[src/rtl/vppm_pkg.sv]
// Shared VPPM definitions used by both the transmitter and the receiver:
// default symbol geometry and the FSM state encoding.
package vppm_pkg;

  localparam int SYM_LEN_DEF = 400;
  localparam int DUTY_W_DEF  = 9;

  typedef enum logic [0:0] {
    ST_IDLE = 1'b0,
    ST_SEND = 1'b1
  } vppm_state_e;

endpackage

[src/rtl/vppm_sym_timer.sv]
// Free-running symbol position counter. It also exposes the next count and the
// wrap flag, so the transmitter can register led_out in step with sym_cnt.
module vppm_sym_timer
  import vppm_pkg::*;
#(
  parameter int SYM_LEN = SYM_LEN_DEF,
  parameter int DUTY_W  = DUTY_W_DEF
) (
  input  logic              clk,
  input  logic              rst,
  output logic [DUTY_W-1:0] sym_cnt,
  output logic [DUTY_W-1:0] cnt_next,
  output logic              wrap,
  output logic              sym_strobe
);

  localparam logic [DUTY_W-1:0] LAST_CNT = DUTY_W'(SYM_LEN - 1);
  localparam logic [DUTY_W-1:0] ONE_CNT  = DUTY_W'(1);

  // next position and symbol-boundary detect
  always_comb begin
    wrap = (sym_cnt == LAST_CNT);
    if (wrap) begin
      cnt_next = '0;
    end else begin
      cnt_next = sym_cnt + ONE_CNT;
    end
  end

  // counter and strobe registers; the strobe marks the clock where sym_cnt reads 0
  always_ff @(posedge clk or posedge rst) begin
    if (rst) begin
      sym_cnt    <= '0;
      sym_strobe <= 1'b0;
    end else begin
      sym_cnt    <= cnt_next;
      sym_strobe <= wrap;
    end
  end

endmodule

[src/rtl/vppm_tx.sv]
// VPPM transmitter: one-byte holding register, MSB-first bit serialiser and
// pulse shaper. led_out is computed from next-cycle state so it lines up with sym_cnt.
module vppm_tx
  import vppm_pkg::*;
#(
  parameter int SYM_LEN = SYM_LEN_DEF,
  parameter int DUTY_W  = DUTY_W_DEF
) (
  input  logic              clk,
  input  logic              rst,
  input  logic [DUTY_W-1:0] duty_in,
  input  logic [7:0]        data_in,
  input  logic              data_valid,
  output logic              data_ready,
  output logic              led_out,
  output logic              sym_strobe,
  output logic              busy,
  output logic              bit_out,
  output logic [DUTY_W-1:0] sym_cnt
);

  localparam logic [DUTY_W-1:0] SYM_LEN_D = DUTY_W'(SYM_LEN);
  localparam logic [DUTY_W:0]   SYM_LEN_X = (DUTY_W + 1)'(SYM_LEN);

  function automatic logic [DUTY_W-1:0] clamp_duty(input logic [DUTY_W-1:0] duty);
    if (duty > SYM_LEN_D) begin
      clamp_duty = SYM_LEN_D;
    end else begin
      clamp_duty = duty;
    end
  endfunction

  logic [DUTY_W-1:0] cnt_next_s;
  logic              wrap_s;

  vppm_state_e       state_r, state_s;
  logic [2:0]        bit_cnt_r, bit_cnt_s;
  logic [7:0]        shift_r, shift_s;
  logic [7:0]        hold_r, hold_s;
  logic              hold_full_r, hold_full_s;
  logic [DUTY_W-1:0] d_r, d_s;
  logic              accept_s, load_s, bit_next_s, led_s;
  logic [DUTY_W:0]   thresh_s;

  vppm_sym_timer #(
    .SYM_LEN (SYM_LEN),
    .DUTY_W  (DUTY_W)
  ) u_timer (
    .clk        (clk),
    .rst        (rst),
    .sym_cnt    (sym_cnt),
    .cnt_next   (cnt_next_s),
    .wrap       (wrap_s),
    .sym_strobe (sym_strobe)
  );

  // state registers
  always_ff @(posedge clk or posedge rst) begin
    if (rst) begin
      state_r     <= ST_IDLE;
      bit_cnt_r   <= 3'd0;
      shift_r     <= 8'd0;
      hold_r      <= 8'd0;
      hold_full_r <= 1'b0;
      d_r         <= '0;
      led_out     <= 1'b0;
      data_ready  <= 1'b0;
    end else begin
      state_r     <= state_s;
      bit_cnt_r   <= bit_cnt_s;
      shift_r     <= shift_s;
      hold_r      <= hold_s;
      hold_full_r <= hold_full_s;
      d_r         <= d_s;
      led_out     <= led_s;
      data_ready  <= ~hold_full_s;
    end
  end

  // next state: only symbol boundaries move the serialiser
  always_comb begin
    state_s   = state_r;
    bit_cnt_s = bit_cnt_r;
    shift_s   = shift_r;
    load_s    = 1'b0;
    if (wrap_s) begin
      if ((state_r == ST_SEND) && (bit_cnt_r != 3'd7)) begin
        bit_cnt_s = bit_cnt_r + 3'd1;
        shift_s   = {shift_r[6:0], 1'b0};
      end else if (hold_full_r) begin
        state_s   = ST_SEND;
        bit_cnt_s = 3'd0;
        shift_s   = hold_r;
        load_s    = 1'b1;
      end else begin
        state_s   = ST_IDLE;
        bit_cnt_s = 3'd0;
        shift_s   = 8'd0;
      end
    end else begin
      load_s = 1'b0;
    end
  end

  // holding register and duty latch; accept and load never hit the same byte
  always_comb begin
    accept_s = data_valid & data_ready;
    if (accept_s) begin
      hold_s      = data_in;
      hold_full_s = 1'b1;
    end else if (load_s) begin
      hold_s      = hold_r;
      hold_full_s = 1'b0;
    end else begin
      hold_s      = hold_r;
      hold_full_s = hold_full_r;
    end
    if (wrap_s) begin
      d_s = clamp_duty(duty_in);
    end else begin
      d_s = d_r;
    end
  end

  // pulse shaper: bit 1 pulses at the symbol end, bit 0 and idle at the start
  always_comb begin
    case (state_s)
      ST_SEND: bit_next_s = shift_s[7];
      ST_IDLE: bit_next_s = 1'b0;
      default: bit_next_s = 1'b0;
    endcase
    thresh_s = SYM_LEN_X - {1'b0, d_s};
    if (bit_next_s) begin
      led_s = ({1'b0, cnt_next_s} >= thresh_s);
    end else begin
      led_s = (cnt_next_s < d_s);
    end
  end

  assign busy    = (state_r == ST_SEND);
  assign bit_out = (state_r == ST_SEND) & shift_r[7];

endmodule
[config.mk]
export PLATFORM = ihp-sg13g2
export DESIGN_NAME = vppm_tx
export DESIGN_NICKNAME = d
export VERILOG_FILES = /design/src/rtl/vppm_pkg.sv /design/src/rtl/vppm_sym_timer.sv /design/src/rtl/vppm_tx.sv
export SDC_FILE = /design/constraint.sdc
export NUM_CORES = 1
export LEC_CHECK = 0
export BUFFER_PORTS_ARGS = -buffer_cell sg13g2_buf_2
export CORE_MARGIN = 17
export CORE_UTILIZATION = 45
export DETAILED_ROUTE_END_ITERATION = 6
export GPL_TIMING_DRIVEN = 0
export HOLD_SLACK_MARGIN = 0.15
export PLACE_DENSITY = 0.73
export SLEW_MARGIN = 20
export SYNTH_ARGS = -nofsm -noshare
export SYNTH_HDL_FRONTEND = slang
export SYNTH_SLANG_ARGS = --single-unit
export TNS_END_PERCENT = 10
[constraint.sdc]
create_clock -name clk -period 2.2 [get_ports clk]
set_input_delay 0.22 -clock clk [delete_from_list [all_inputs] [get_ports clk]]
set_output_delay 0.22 -clock clk [all_outputs]
set_load 0.1 [all_outputs]
; ---- Word-level counts from Yosys, hierarchy flattened
; Index checks and enable logic that the tools add are counted.
[classes]
addsub = 3
multipliers = 0
n_div = 0
n_lt_le_gt_ge = 3
eq_ne = 2
shift = 0
n_mux = 16
bitwise_logic = 4
n_reduce_logical = 1
[ops]
columns = operator, count
row1 = two-way mux 9 bit, 3
row2 = two-way mux 8 bit, 3
row3 = greater-or-equal comparator 9 x 10 -> 1 bit, 1
row4 = "subtractor 9 x 9 -> 10 bit, first input constant", 1
row5 = "adder 9 x 1 -> 9 bit, second input constant", 1
row6 = "equality test 9 bit, second input constant", 1
row7 = "> comparator 9 bit, second input constant", 1
row8 = less-than comparator 9 bit, 1
row9 = two-way mux 1 bit, 8
row10 = "adder 3 x 1 -> 3 bit, second input constant", 1
row11 = two-way mux 3 bit, 1
row12 = "!= test 3 bit, second input constant", 1
row13 = bitwise AND 1 bit, 2
row14 = inverter 1 bit, 2
row15 = case mux 1 bit (2 select lines), 1
row16 = logical AND 1 bit, 1
[word_totals]
reg_bits = 42
latch_bits = 0
ram_bits = 0
romBits = 0
input_bits = 20
output_inout_bits = 14
elab_cells = 40
mem_count = 0

; ---- Logic depth before layout (Yosys ltp)
; Gate-level depths: netlist of the first run.
[depth]
word_depth = 7
mapped_depth = 15
ltp_nobuf = 13

; ---- Hierarchy
; Synthesis of the first run repeated with hierarchy kept, for this count alone.
[hier_totals]
cells_unflattened = 274
area_unflattened_um2 = 4378.0
[modules_own_cells]
columns = mod, instances, cells_each, area_each_um2, seq_area_each_um2
row1 = vppm_tx, 1, 231, 3550.6, 1567.6
row2 = vppm_sym_timer, 1, 43, 827.4, 489.9

; ---- Worst setup path before layout of the first run
; Ideal clock, no wire load.
[synth_timing]
kind = register -> register
startpoint = register u_timer.sym_cnt[2]
endpoint = register led_out
setup_time_ns = 0.127
t_arrival_ns = 2.289
required_time_ns = 2.073
setup_slack_ns = -0.215
path_stages_with_launch = 16
n_path_buf = 3
period_less_slack_ns = 2.415
cell_sequence = dfrbpq_1 -> buf_8 -> nand4_1 -> or4_1 -> buf_4 -> inv_8 -> mux2_2 -> and3_1 -> buf_2 -> a221oi_1 -> nand2_1 -> a22oi_1 -> nand4_1 -> a21oi_1 -> or4_1 -> a22oi_1
[synth_between]
elab_chain_cells = 5
word_cells_on_any_way = 12
cone_classes = add/sub (2) / order compare (2) / eq/ne (1) / mux (6) / bitwise (1)
[synth_rtl]
columns = item, line_no
row1 = from (decl), vppm_sym_timer.sv:11  ; output logic [DUTY_W-1:0] sym_cnt,
row2 = from (signal assigned), vppm_sym_timer.sv:36  ; sym_cnt <= cnt_next;
row3 = equality test 9 bit, vppm_sym_timer.sv:22  ; wrap = (sym_cnt == LAST_CNT);
row4 = two-way mux 9 bit / two-way mux 1 bit (equally long branches), "vppm_tx.sv:118, vppm_tx.sv:86"
row5 = subtractor 9 x 9 -> 10 bit / inverter 1 bit (equally long branches), "vppm_tx.sv:132, vppm_tx.sv:127"
row6 = greater-or-equal comparator 9 x 10 -> 1 bit / case mux 1 bit (2 select lines) (equally long branches), "vppm_tx.sv:134, vppm_tx.sv:127"
row7 = two-way mux 1 bit *, vppm_tx.sv:133  ; if (bit_next_s) begin
row8 = net led_s, vppm_tx.sv:42  ; logic accept_s, load_s, bit_next_s, led_s;
row9 = to (signal assigned), vppm_tx.sv:75  ; led_out <= led_s;
row10 = to (decl), vppm_tx.sv:15  ; output logic led_out,
; The timed path passes the listed nets; every way through them passes the cells marked *.
; A chain may end at the register's enable or synchronous reset.

; ---- Worst setup path in the final report of the first run
[layout_timing]
startpoint = register u_timer.sym_cnt[1]
endpoint = register led_out
; The elaborated chain is that of the path after synthesis.

==> flow_summary.ini, run 1 <==
[setup_path]
worst_path_dominant_cell_family = compound AO/OA/AOI/OAI gates
crit_path_max_fanout = 8
worstPathBufferInverterCount = 5
timing.critical_path.cells = buf_8 -> nand4_1 -> or4_1 -> buf_8 -> inv_8 -> buf_16 -> mux2_2 -> buf_2 -> o21ai_1 -> a221oi_1 -> a21oi_1 -> a221oi_1 -> or3_1 -> o21ai_1 -> a22oi_1 -> a22oi_1
critical_path.startpoint_type = flip-flop
total_stage_count_of_the_critical_path = 16
worst_path_largest_cell_delay_ps = 230
endpoint_kind = flip-flop
cpMaxStageDelayCell = sg13g2_or4_1
startpoint_to_endpoint_class_of_the_critical_path = reg2reg
timing.reg2reg.worst_path_depth = 16
cp.arrival_ps = 2300
worst_ep_required_time_ps = 2300

[synthesis]
synthMuxAreaShare = 0.0679
synthesis.area_sq_um = 4600
ys_types = 33
synth_comb_area_leader = simple AND/OR/NAND/NOR gates
synth_compound_gate_area_share = 0.159
post_synth_xor_area_fraction = 0.0189
synthFlopType = sg13g2_dfrbpq_1
post_synth.cell_area_avg_sq_um = 15.3
syn-instance-count = 300
synth_seq_cells = 42
share_of_the_yosys_chip_area_belonging_to_registers = 0.447
syn_nets = 320
yosys_warnings = 1
synthSimpleGateAreaFrac = 0.240

[place]
routabilityCongestion = 0.474
dpl.cell_count = 350
post-place-ws_ps = -610
dp.final_hpwl_um = 6710
placed_cell_area_sq_um = 5030
placement.io_buffers = 33

[run_status]
status = completed

[routing]
final_antenna_net_count = 0
detail_route.iter0.violations = 162
via_count_of_the_routed_design = 2345
detailedRoute.firstPassIterationCount = 4
detail_route.wl_per_cell_um = 23.1
route.detailed.vias_per_inst = 6.30
drc = 0
detail_route.wirelength_um = 8600

[grt]
global_route.usage.total = 0.0675
grt_overflow_total = 0
grt_antenna_before_repair = 0
grt_first_pass_wirelength_um = 14000
number_of_global_route_vias_before_repair = 2268
grt_max_degree = 9

[power_and_ir_drop]
total_power_after_layout_mw = 1.38
static-leakage-power_nw = 309
ir_worst_vdd_mv = 2.52
internal_pwr_total_mw = 1.18
power_frac_clock = 0.248
power.share.switching = 0.143
power.density_cell_area_nw_per_um2 = 258
p_switching_uw = 197
p_seq_frac = 0.728
power_frac_comb = 0.024

[sta]
timing.final.crit_period_ps = 2200
grt_setup_unrepaired = true
fin_tns_setup_ps = 0
final-hold-violation-count = 0
tightest_slew_ps = 322
timing.fmax_mhz = 455
final_min_period_over_clock_period = 0.999
drv_fanout = 0
clock-skew-final_ps = 9.32
worst_slack_ps = 2.94
setup_viol = 0
final-max-slew-violation-count = 0
slew_headroom = 0.872

[floorplan]
core-area_sq_um = 9910
chipHeight_um = 135
die_w_um = 135
floorplan.die_area_sq_um = 18300
rows = 26
top_level_ports = 34
start_util = 0.464
tap_cells = 0

[cts]
cts-htree-levels = 3
insertion_delay_to_the_later_sink_of_the_worst_skew_pair_ps = 230
tritoncts_num_sinks = 42
cts-buffers-inserted = 9
clock_path_buffers = 2
root_buffer = sg13g2_buf_4
cts_tree = done
cts.reportedPaths.clkPinSlew_ps = 50

[layout]
regArea_sq_um = 2060
syn_to_final_growth_pct = 15.8
nNetsFinal = 387
drive_above_1_share = 0.175
area_occupied_by_multi_input_gates_sq_um = 2240
fill_cells = 588
antenna_cells_inserted = 0
design_area_sq_um = 5330
final-instance-count-excl-fill = 372

[run]
maxCapViolCount = 0

[hold_path]
holdCritPathClass = in2reg
hold-path-cell-count = 3
-- layer usage --
metal | vias to the layer above | GRT usage | part of all wire | routed length (um)
Metal3 | 81 | 0.0953 | 0.40 | 3430
Metal5 | - | 0 | 0 | 0
Metal1 | 1220 | - | - | -
Metal2 | 1044 | 0.183 | 0.56 | 4800
Metal4 | 0 | 0.00282 | 0.043 | 374
-- power by group through the flow --
stage               clock network (mW)  logic, mW  registers, mW
CTS                              0.354     0.0332           1.00
finish                           0.341     0.0330           1.00
detailed placement                   0     0.0331           1.01
global placement                     0     0.0297           1.02
floorplan                            0     0.0129           1.02
global route                     0.383     0.0365           1.00
-- layout make-up --
class / count / share of cell area
plain buffers: 10 / 0.0184
clock buffers: 10 / 0.0259
clock inverters: 6 / 0.00613
inverters: 27 / 0.0307
multi-input cells: 218 / 0.421
flip-flops and latches: 42 / 0.388
repair buffers: 59 / 0.110
-- cell families (layout without fill, tap and decap cells) --
family,count (synthesis),after routing
buf+inv,40,112
flops,42,42
xor+xnor,6,6
compound gates,72,72
simple gates,123,123
mux,17,17
-- repair_timing --
| item | in CTS | in global routing |
|---|---|---|
| pin swaps | 10 | 0 |
| setup endpoints to repair | 1 | 1 |
| hold buffers | 0 | 0 |
| endpoints found under the hold margin | 0 | 0 |
| setup buffers | 9 | 0 |
| gates resized for setup | 21 | 1 |
-- synth_stat cells (7+ instances only) --
library cell     count  area (sq um)
sg13g2_inv_1        25           136
sg13g2_mux2_1       15           272
sg13g2_a22oi_1       7          75.9
sg13g2_nand3_1      20           181
sg13g2_buf_1         7          50.8
sg13g2_a21oi_1      25           227
sg13g2_nor3_1       10          90.7
sg13g2_or2_1         7          63.5
sg13g2_nand2_1      30           218
sg13g2_dfrbpq_1     42          2060
sg13g2_nor2_1       19           138
sg13g2_and2_1        9          81.6
sg13g2_o21ai_1      26           236
sg13g2_a221oi_1      7           102
-- state kept, by name, summed over array words and instances (netlist names) --
register and flops:
shift_r 8, led_out 1, u_timer.sym_cnt 9, u_timer.sym_strobe 1, data_ready 1, busy 1, hold_r 8, hold_full_r 1
bit_cnt_r 3, d_r 9
-- tightest hold or removal path: cells and delay by family --
family,cells,cell delay [ps]
AND/OR/NAND/NOR,1,50
buffers and inverters,1,60
AO/OA/AOI/OAI,1,50
-- cells in the final DEF (no fill, tap or decap), types with 9 or more instances in the layout --
cell type / instances
sg13g2_nor2_1: 19
sg13g2_nor3_1: 10
sg13g2_o21ai_1: 26
sg13g2_nand2_1: 29
sg13g2_buf_2: 36
sg13g2_inv_1: 30
sg13g2_a21oi_1: 24
sg13g2_buf_1: 27
sg13g2_nand3_1: 20
sg13g2_mux2_1: 15
sg13g2_and2_1: 9
sg13g2_dfrbpq_1: 38
sg13g2_buf_4: 11
-- through the flow --
stage	util	hold WS, ps
3_3_place_gp	0.495	274
4_1_cts	0.537	167
6_report	0.538	183
3_5_place_dp	0.508	293
5_1_grt	0.538	157
2_1_floorplan	-	263
-- worst paths after layout --
path | startpoint | end | slack [ps]
max | u_timer.sym_cnt[1]$_DFF_PP0_ | led_out$_DFF_PP0_ | 3
min | duty_in[0] | d_r[0]$_DFF_PP0_ | 180
max reg2reg | u_timer.sym_cnt[1]$_DFF_PP0_ | led_out$_DFF_PP0_ | 3
min reg2reg | bit_cnt_r[2]$_DFFE_PP0P_ | bit_cnt_r[2]$_DFFE_PP0P_ | 300
max in group asynchronous | rst | d_r[5]$_DFF_PP0_ | 1230
min in group asynchronous | rst | u_timer.sym_cnt[3]$_DFF_PP0_ | 460
Power figures use the tool's default switching activity.
==> inputs of run 2 (changes only) <==
CORE_ASPECT_RATIO = 1.2   (was not set)
==> flow_summary.ini, run 2 (same netlist as run 1, synthesis figures left out) <==
[floorplan]
chipHeight_um = 145
start_util = 0.474
core-area_sq_um = 9700
top_level_ports = 34
floorplan.die_area_sq_um = 18300
die_w_um = 126
rows = 28
tap_cells = 0

[place]
dp.final_hpwl_um = 6820
post-place-ws_ps = -616
routabilityCongestion = 0.462
placement.io_buffers = 33

[routing]
detail_route.wl_per_cell_um = 24.1
drc = 0
via_count_of_the_routed_design = 2367
detailedRoute.firstPassIterationCount = 4
detail_route.wirelength_um = 9150
detail_route.iter0.violations = 126
final_antenna_net_count = 0
route.detailed.vias_per_inst = 6.25

[power_and_ir_drop]
power_frac_clock = 0.250
power.density_cell_area_nw_per_um2 = 258
internal_pwr_total_mw = 1.18
power_frac_comb = 0.025
power.share.switching = 0.147
p_seq_frac = 0.724
p_switching_uw = 203
static-leakage-power_nw = 298
ir_worst_vdd_mv = 2.56

[grt]
number_of_global_route_vias_before_repair = 2280
grt_first_pass_wirelength_um = 14500
global_route.usage.total = 0.0709
grt_antenna_before_repair = 0
grt_max_degree = 9
grt_overflow_total = 0

[hold_path]
hold-path-cell-count = 3
holdCritPathClass = in2reg

[sta]
timing.final.crit_period_ps = 2220
slew_headroom = 0.871
tightest_slew_ps = 322
setup_viol = 1
final-hold-violation-count = 0
grt_setup_unrepaired = true
final_min_period_over_clock_period = 1.01
worst_slack_ps = -20.7
fin_tns_setup_ps = -20.7
drv_fanout = 0
clock-skew-final_ps = 8.54
timing.fmax_mhz = 450
final-max-slew-violation-count = 0

[setup_path]
cpMaxStageDelayCell = sg13g2_or4_1
worstPathBufferInverterCount = 5
worst_path_largest_cell_delay_ps = 290
timing.reg2reg.worst_path_depth = 16
startpoint_to_endpoint_class_of_the_critical_path = reg2reg
cp.arrival_ps = 2330
critical_path.startpoint_type = flip-flop
timing.critical_path.cells = or2_1 -> or4_1 -> buf_8 -> inv_8 -> buf_16 -> mux2_2 -> buf_8 -> o21ai_1 -> a221oi_1 -> buf_2 -> a21oi_2 -> a221oi_1 -> or3_1 -> o21ai_1 -> a22oi_1 -> a22oi_1
endpoint_kind = flip-flop
worst_ep_required_time_ps = 2310
total_stage_count_of_the_critical_path = 16
worst_path_dominant_cell_family = simple AND/OR/NAND/NOR gates
crit_path_max_fanout = 7

[layout]
syn_to_final_growth_pct = 16.4
nNetsFinal = 394
layout.core_utilization = 0.552
largestRegisters = d_r x9, u_timer.sym_cnt x9
final_common_cell = sg13g2_dfrbpq_1
drive_above_1_share = 0.166
fill_cells = 555
most-common-layout-cells = sg13g2_dfrbpq_1 (38), sg13g2_buf_2 (37), sg13g2_buf_1 (34), sg13g2_inv_1 (30), sg13g2_nand2_1 (29)
antenna_cells_inserted = 0

[cts]
cts-htree-levels = 3
root_buffer = sg13g2_buf_4
tritoncts_num_sinks = 42
insertion_delay_to_the_later_sink_of_the_worst_skew_pair_ps = 230
cts-buffers-inserted = 9
cts.reportedPaths.clkPinSlew_ps = 50
clock_path_buffers = 2
cts_tree = done

[run_status]
status = complete, but fails checks
violations = negative setup slack

[run]
maxCapViolCount = 0
## run 2: power groups by stage
stage | Combinational (mW) | Clock (mW) | Sequential, mW
floorplan | 0.0129 | 0 | 1.02
global placement | 0.0298 | 0 | 1.02
detailed placement | 0.0338 | 0 | 1.01
CTS | 0.0340 | 0.354 | 1.00
global route | 0.0388 | 0.389 | 1.00
finish | 0.0350 | 0.346 | 1.00
## run 2: path summary, 6_finish.rpt
kind / startpoint / to / slack [ps]
max: u_timer.sym_cnt[4]$_DFF_PP0_ / led_out$_DFF_PP0_ / -20
min: duty_in[0] / d_r[0]$_DFF_PP0_ / 170
max reg2reg: u_timer.sym_cnt[4]$_DFF_PP0_ / led_out$_DFF_PP0_ / -20
min reg2reg: bit_cnt_r[2]$_DFFE_PP0P_ / bit_cnt_r[2]$_DFFE_PP0P_ / 290
max in group asynchronous: rst / hold_r[5]$_DFFE_PP0P_ / 1130
min in group asynchronous: rst / u_timer.sym_cnt[0]$_DFF_PP0_ / 500
## run 2: metal layers
layer | vias to the layer above | track usage | routed length, um
Metal2 | 1051 | 0.196 | 5240
Metal4 | 0 | 0.00252 | 439
Metal3 | 73 | 0.0965 | 3470
Metal1 | 1243 | - | -
Metal5 | - | 0 | 0
## run 2: timing repair
item                                    in CTS  in global routing
endpoints found under the setup margin       2                  1
pin swaps                                   13                 10
hold endpoints to repair                     0                  1
setup buffers                               15                  4
gates resized for setup                     20                  3
hold buffers                                 0                  1
## run 2: worst register-to-register path, stage delays in order (launching register included)
cell,delay (ps)
sg13g2_dfrbpq_1,230
sg13g2_or2_1,170
sg13g2_or4_1,290
sg13g2_buf_8,110
sg13g2_inv_8,30
sg13g2_buf_16,70
sg13g2_mux2_2,190
sg13g2_buf_8,90
sg13g2_o21ai_1,90
sg13g2_a221oi_1,100
sg13g2_buf_2,110
sg13g2_a21oi_2,90
sg13g2_a221oi_1,100
sg13g2_or3_1,190
sg13g2_o21ai_1,100
sg13g2_a22oi_1,70
sg13g2_a22oi_1,80
## run 2: cell type report
cell class / count / area, sq um / area share
Buffer: 9 / 90.7 / 0.0169
Clock buffer: 10 / 138 / 0.0257
Clock inverter: 6 / 32.7 / 0.00610
Inverter: 27 / 163 / 0.0305
Multi-Input combinational cell: 218 / 2240 / 0.419
Sequential cell: 42 / 2060 / 0.386
Timing Repair Buffer: 67 / 622 / 0.116
## run 2: per-stage QoR
step / hold WS [ps] / std cells / total power, mW / instance area, sq um
CTS: 164 / 378 / 1.39 / 5360
global placement: 273 / 333 / 1.05 / 4910
global route: 152 / 379 / 1.43 / 5360
floorplan: 263 / 300 / 1.03 / 4610
finish: 171 / 379 / 1.38 / 5360
detailed placement: 280 / 350 / 1.05 / 5030
==> inputs of run 3 (changes only) <==
--- a/config.mk
+++ b/config.mk
@@ -7,2 +7,3 @@
 export LEC_CHECK = 0
+export ABC_AREA = 1
 export BUFFER_PORTS_ARGS = -buffer_cell sg13g2_buf_2
@@ -14,3 +15,3 @@
 export HOLD_SLACK_MARGIN = 0.15
-export PLACE_DENSITY = 0.73
+export PLACE_DENSITY = 0.74
 export SLEW_MARGIN = 20
--- a/constraint.sdc
+++ b/constraint.sdc
@@ -3,2 +3,2 @@
 set_output_delay 0.22 -clock clk [all_outputs]
-set_load 0.1 [all_outputs]
+set_load 0.005 [all_outputs]
==> flow_summary.ini, run 3 <==
[run_status]
status = completed

[hold_path]
worstHoldEndpoint = hold_r[0]$_DFFE_PP0P_
holdCritPathClass = in2reg
timing.hold.worst.start = data_in[0]
hold-path-cell-count = 3

[cts]
cts-buffers-inserted = 9
cts-htree-levels = 3
number_of_cells_upsized_or_downsized_after_cts = 0
clock_path_buffers = 2
tritoncts_num_sinks = 42
cts_tree = done
insertion_delay_to_the_later_sink_of_the_worst_skew_pair_ps = 230
root_buffer = sg13g2_buf_4
cts.reportedPaths.clkPinSlew_ps = 40

[sta]
final-hold-violation-count = 0
setup_viol = 0
drv_fanout = 0
holdWs_ps = 179
slew_headroom = 0.900
tightest_slew_ps = 252
timing.final.crit_period_ps = 1990
final-max-slew-violation-count = 0
timing.fmax_mhz = 502
final_min_period_over_clock_period = 0.905
clock-skew-final_ps = 4.68

[synthesis]
syn_nets = 288
post_synth_main_area_contributors = sg13g2_dfrbpq_1 (52%), sg13g2_nand2_1 (13%), sg13g2_inv_1 (4.8%)
share_of_the_yosys_chip_area_belonging_to_registers = 0.520
yosysTopAreaCellShare = 0.520
synth_seq_cells = 42
yosys.area.top_type = sg13g2_dfrbpq_1
synth_commonest_cells = sg13g2_nand2_1 (72), sg13g2_dfrbpq_1 (42), sg13g2_inv_1 (35), sg13g2_nor2_1 (23)
synth_most_common_cell = sg13g2_nand2_1
syn-instance-count = 268
ys_types = 22
synthFlopType = sg13g2_dfrbpq_1
yosys_warnings = 1
post_synth.cell_area_avg_sq_um = 14.8
synthesis.area_sq_um = 3960

[layout]
nNetsFinal = 354
antenna_cells_inserted = 0
most-common-layout-cells = sg13g2_nand2_1 (72), sg13g2_dfrbpq_1 (42), sg13g2_inv_1 (41), sg13g2_buf_2 (33), sg13g2_buf_1 (24)
final_common_cell = sg13g2_nand2_1
syn_to_final_growth_pct = 15.9
layout.core_utilization = 0.549
design_area_sq_um = 4580
largestRegisters = d_r x9, u_timer.sym_cnt x9
drive_above_1_share = 0.160

[routing]
detail_route.wirelength_um = 7030
detailedRoute.firstPassIterationCount = 4
final_antenna_net_count = 0
route.detailed.vias_per_inst = 5.71
detail_route.iter0.violations = 122
drc = 0
via_count_of_the_routed_design = 1931
detail_route.wl_per_cell_um = 20.8

[floorplan]
die_w_um = 120
rows = 26
floorplan.die_area_sq_um = 16300
top_level_ports = 34
chipHeight_um = 137
start_util = 0.474
core-area_sq_um = 8350
tap_cells = 0

[setup_path]
timing.reg2reg.worst_path_depth = 16
regToRegEndpoint = led_out$_DFF_PP0_
cp.arrival_ps = 2100
crit_path_max_fanout = 8
r2r_start = u_timer.sym_cnt[0]$_DFF_PP0_
worst_ep_required_time_ps = 2310
register_to_register_path_setup_slack_ps = 210
endpoint_kind = flip-flop
startpoint_to_endpoint_class_of_the_critical_path = reg2reg
critical_path.startpoint_type = flip-flop

[grt]
grt_busiest_layer = Metal2
grt_antenna_before_repair = 0
grt_overflow_total = 0
grt.metal3_usage = 0.0944
grt_first_pass_wirelength_um = 11600
grt_metal4_use = 0
number_of_global_route_vias_before_repair = 1919
global_route.usage.metal2 = 0.172
global_route.usage.total = 0.0640
grt_max_degree = 9

[place]
dp.final_hpwl_um = 5460
routabilityCongestion = 0.483
placement.io_buffers = 33
placed_cell_area_sq_um = 4350

[power_and_ir_drop]
static-leakage-power_nw = 252
ir_worst_vdd_mv = 2.51
power.density_cell_area_nw_per_um2 = 303

[run]
maxCapViolCount = 0
==> run 3: metrics by stage <==
| stage | cells | total power [mW] | TNS, ps | worst slack (ps) |
|---|---|---|---|---|
| 5_1_grt | 338 | 1.43 | -9.10 | -9.10 |
| 2_1_floorplan | 268 | 1.04 | 0 | 585 |
| 6_report | 338 | 1.39 | 0 | 209 |
| 3_3_place_gp | 301 | 1.06 | 0 | 308 |
| 4_1_cts | 329 | 1.39 | 0 | 89.8 |
| 3_5_place_dp | 314 | 1.06 | 0 | 115 |
==> run 3: worst max-delay path by stage <==
| stage | start | endpoint | slack (ps) | cells after the start |
|---|---|---|---|---|
| final | u_timer.sym_cnt[0]$_DFF_PP0_ | led_out$_DFF_PP0_ | 210 | 16 |
| after global routing | u_timer.sym_cnt[0]$_DFF_PP0_ | led_out$_DFF_PP0_ | -9 | 15 |
| after CTS | u_timer.sym_cnt[0]$_DFF_PP0_ | led_out$_DFF_PP0_ | 90 | 15 |
| after detailed placement | u_timer.sym_cnt[0]$_DFF_PP0_ | led_out$_DFF_PP0_ | 120 | 15 |
| after global placement | u_timer.sym_cnt[0]$_DFF_PP0_ | led_out$_DFF_PP0_ | 310 | 14 |
| after floorplan | u_timer.sym_cnt[0]$_DFF_PP0_ | led_out$_DFF_PP0_ | 580 | 14 |
==> run 3: kinds of logic after synthesis <==
logic type	after synthesis	synth area share
muxes	7	0.0321
xor gates and xnor gates	5	0.0184
buffers and inverters	40	0.0592
DFF	42	0.520
and+or+nand+nor	132	0.266
AOI/OAI and AO/OA	42	0.104
==> run 3: final cells by class <==
cell class,instances,area (sq um)
Clock inverter,6,32.7
Fill cell,496,3760
Multi-Input combinational cell,186,1660
Sequential cell,42,2060
Clock buffer,9,131
Buffer,4,36.3
Inverter,36,198
Timing Repair Buffer,55,466
==> run 3: worst max-delay path, cell delays in order (launching register included) <==
cell and delay, ps:
sg13g2_dfrbpq_1 240, sg13g2_nand3_1 160, sg13g2_nor2b_2 100, sg13g2_nand2_2 160, sg13g2_buf_4 120, sg13g2_buf_1 140
sg13g2_nor2_1 80, sg13g2_a22oi_1 160, sg13g2_buf_1 110, sg13g2_nand2_2 40, sg13g2_nand3_1 130, sg13g2_xnor2_1 150
sg13g2_nand2b_1 100, sg13g2_nand2_1 40, sg13g2_nand2_1 50, sg13g2_nand2_1 40, sg13g2_nand2_1 50
==> run 3: repair_timing <==
action / in CTS / in global routing
endpoints found under the setup margin: 0 / 1
hold buffers: 0 / 0
setup buffers: 0 / 9
==> run 3: report_power, final <==
group / internal (mW) / switching, mW
Clock: 0.159 / 0.177
Sequential: 1.01 / 0.000234
Combinational: 0.0186 / 0.0257
==> run 3: metal layers <==
metal	routed length, um	part of all wire
Metal3	2950	0.42
Metal2	3910	0.56
Metal5	0	0
Metal4	168	0.024
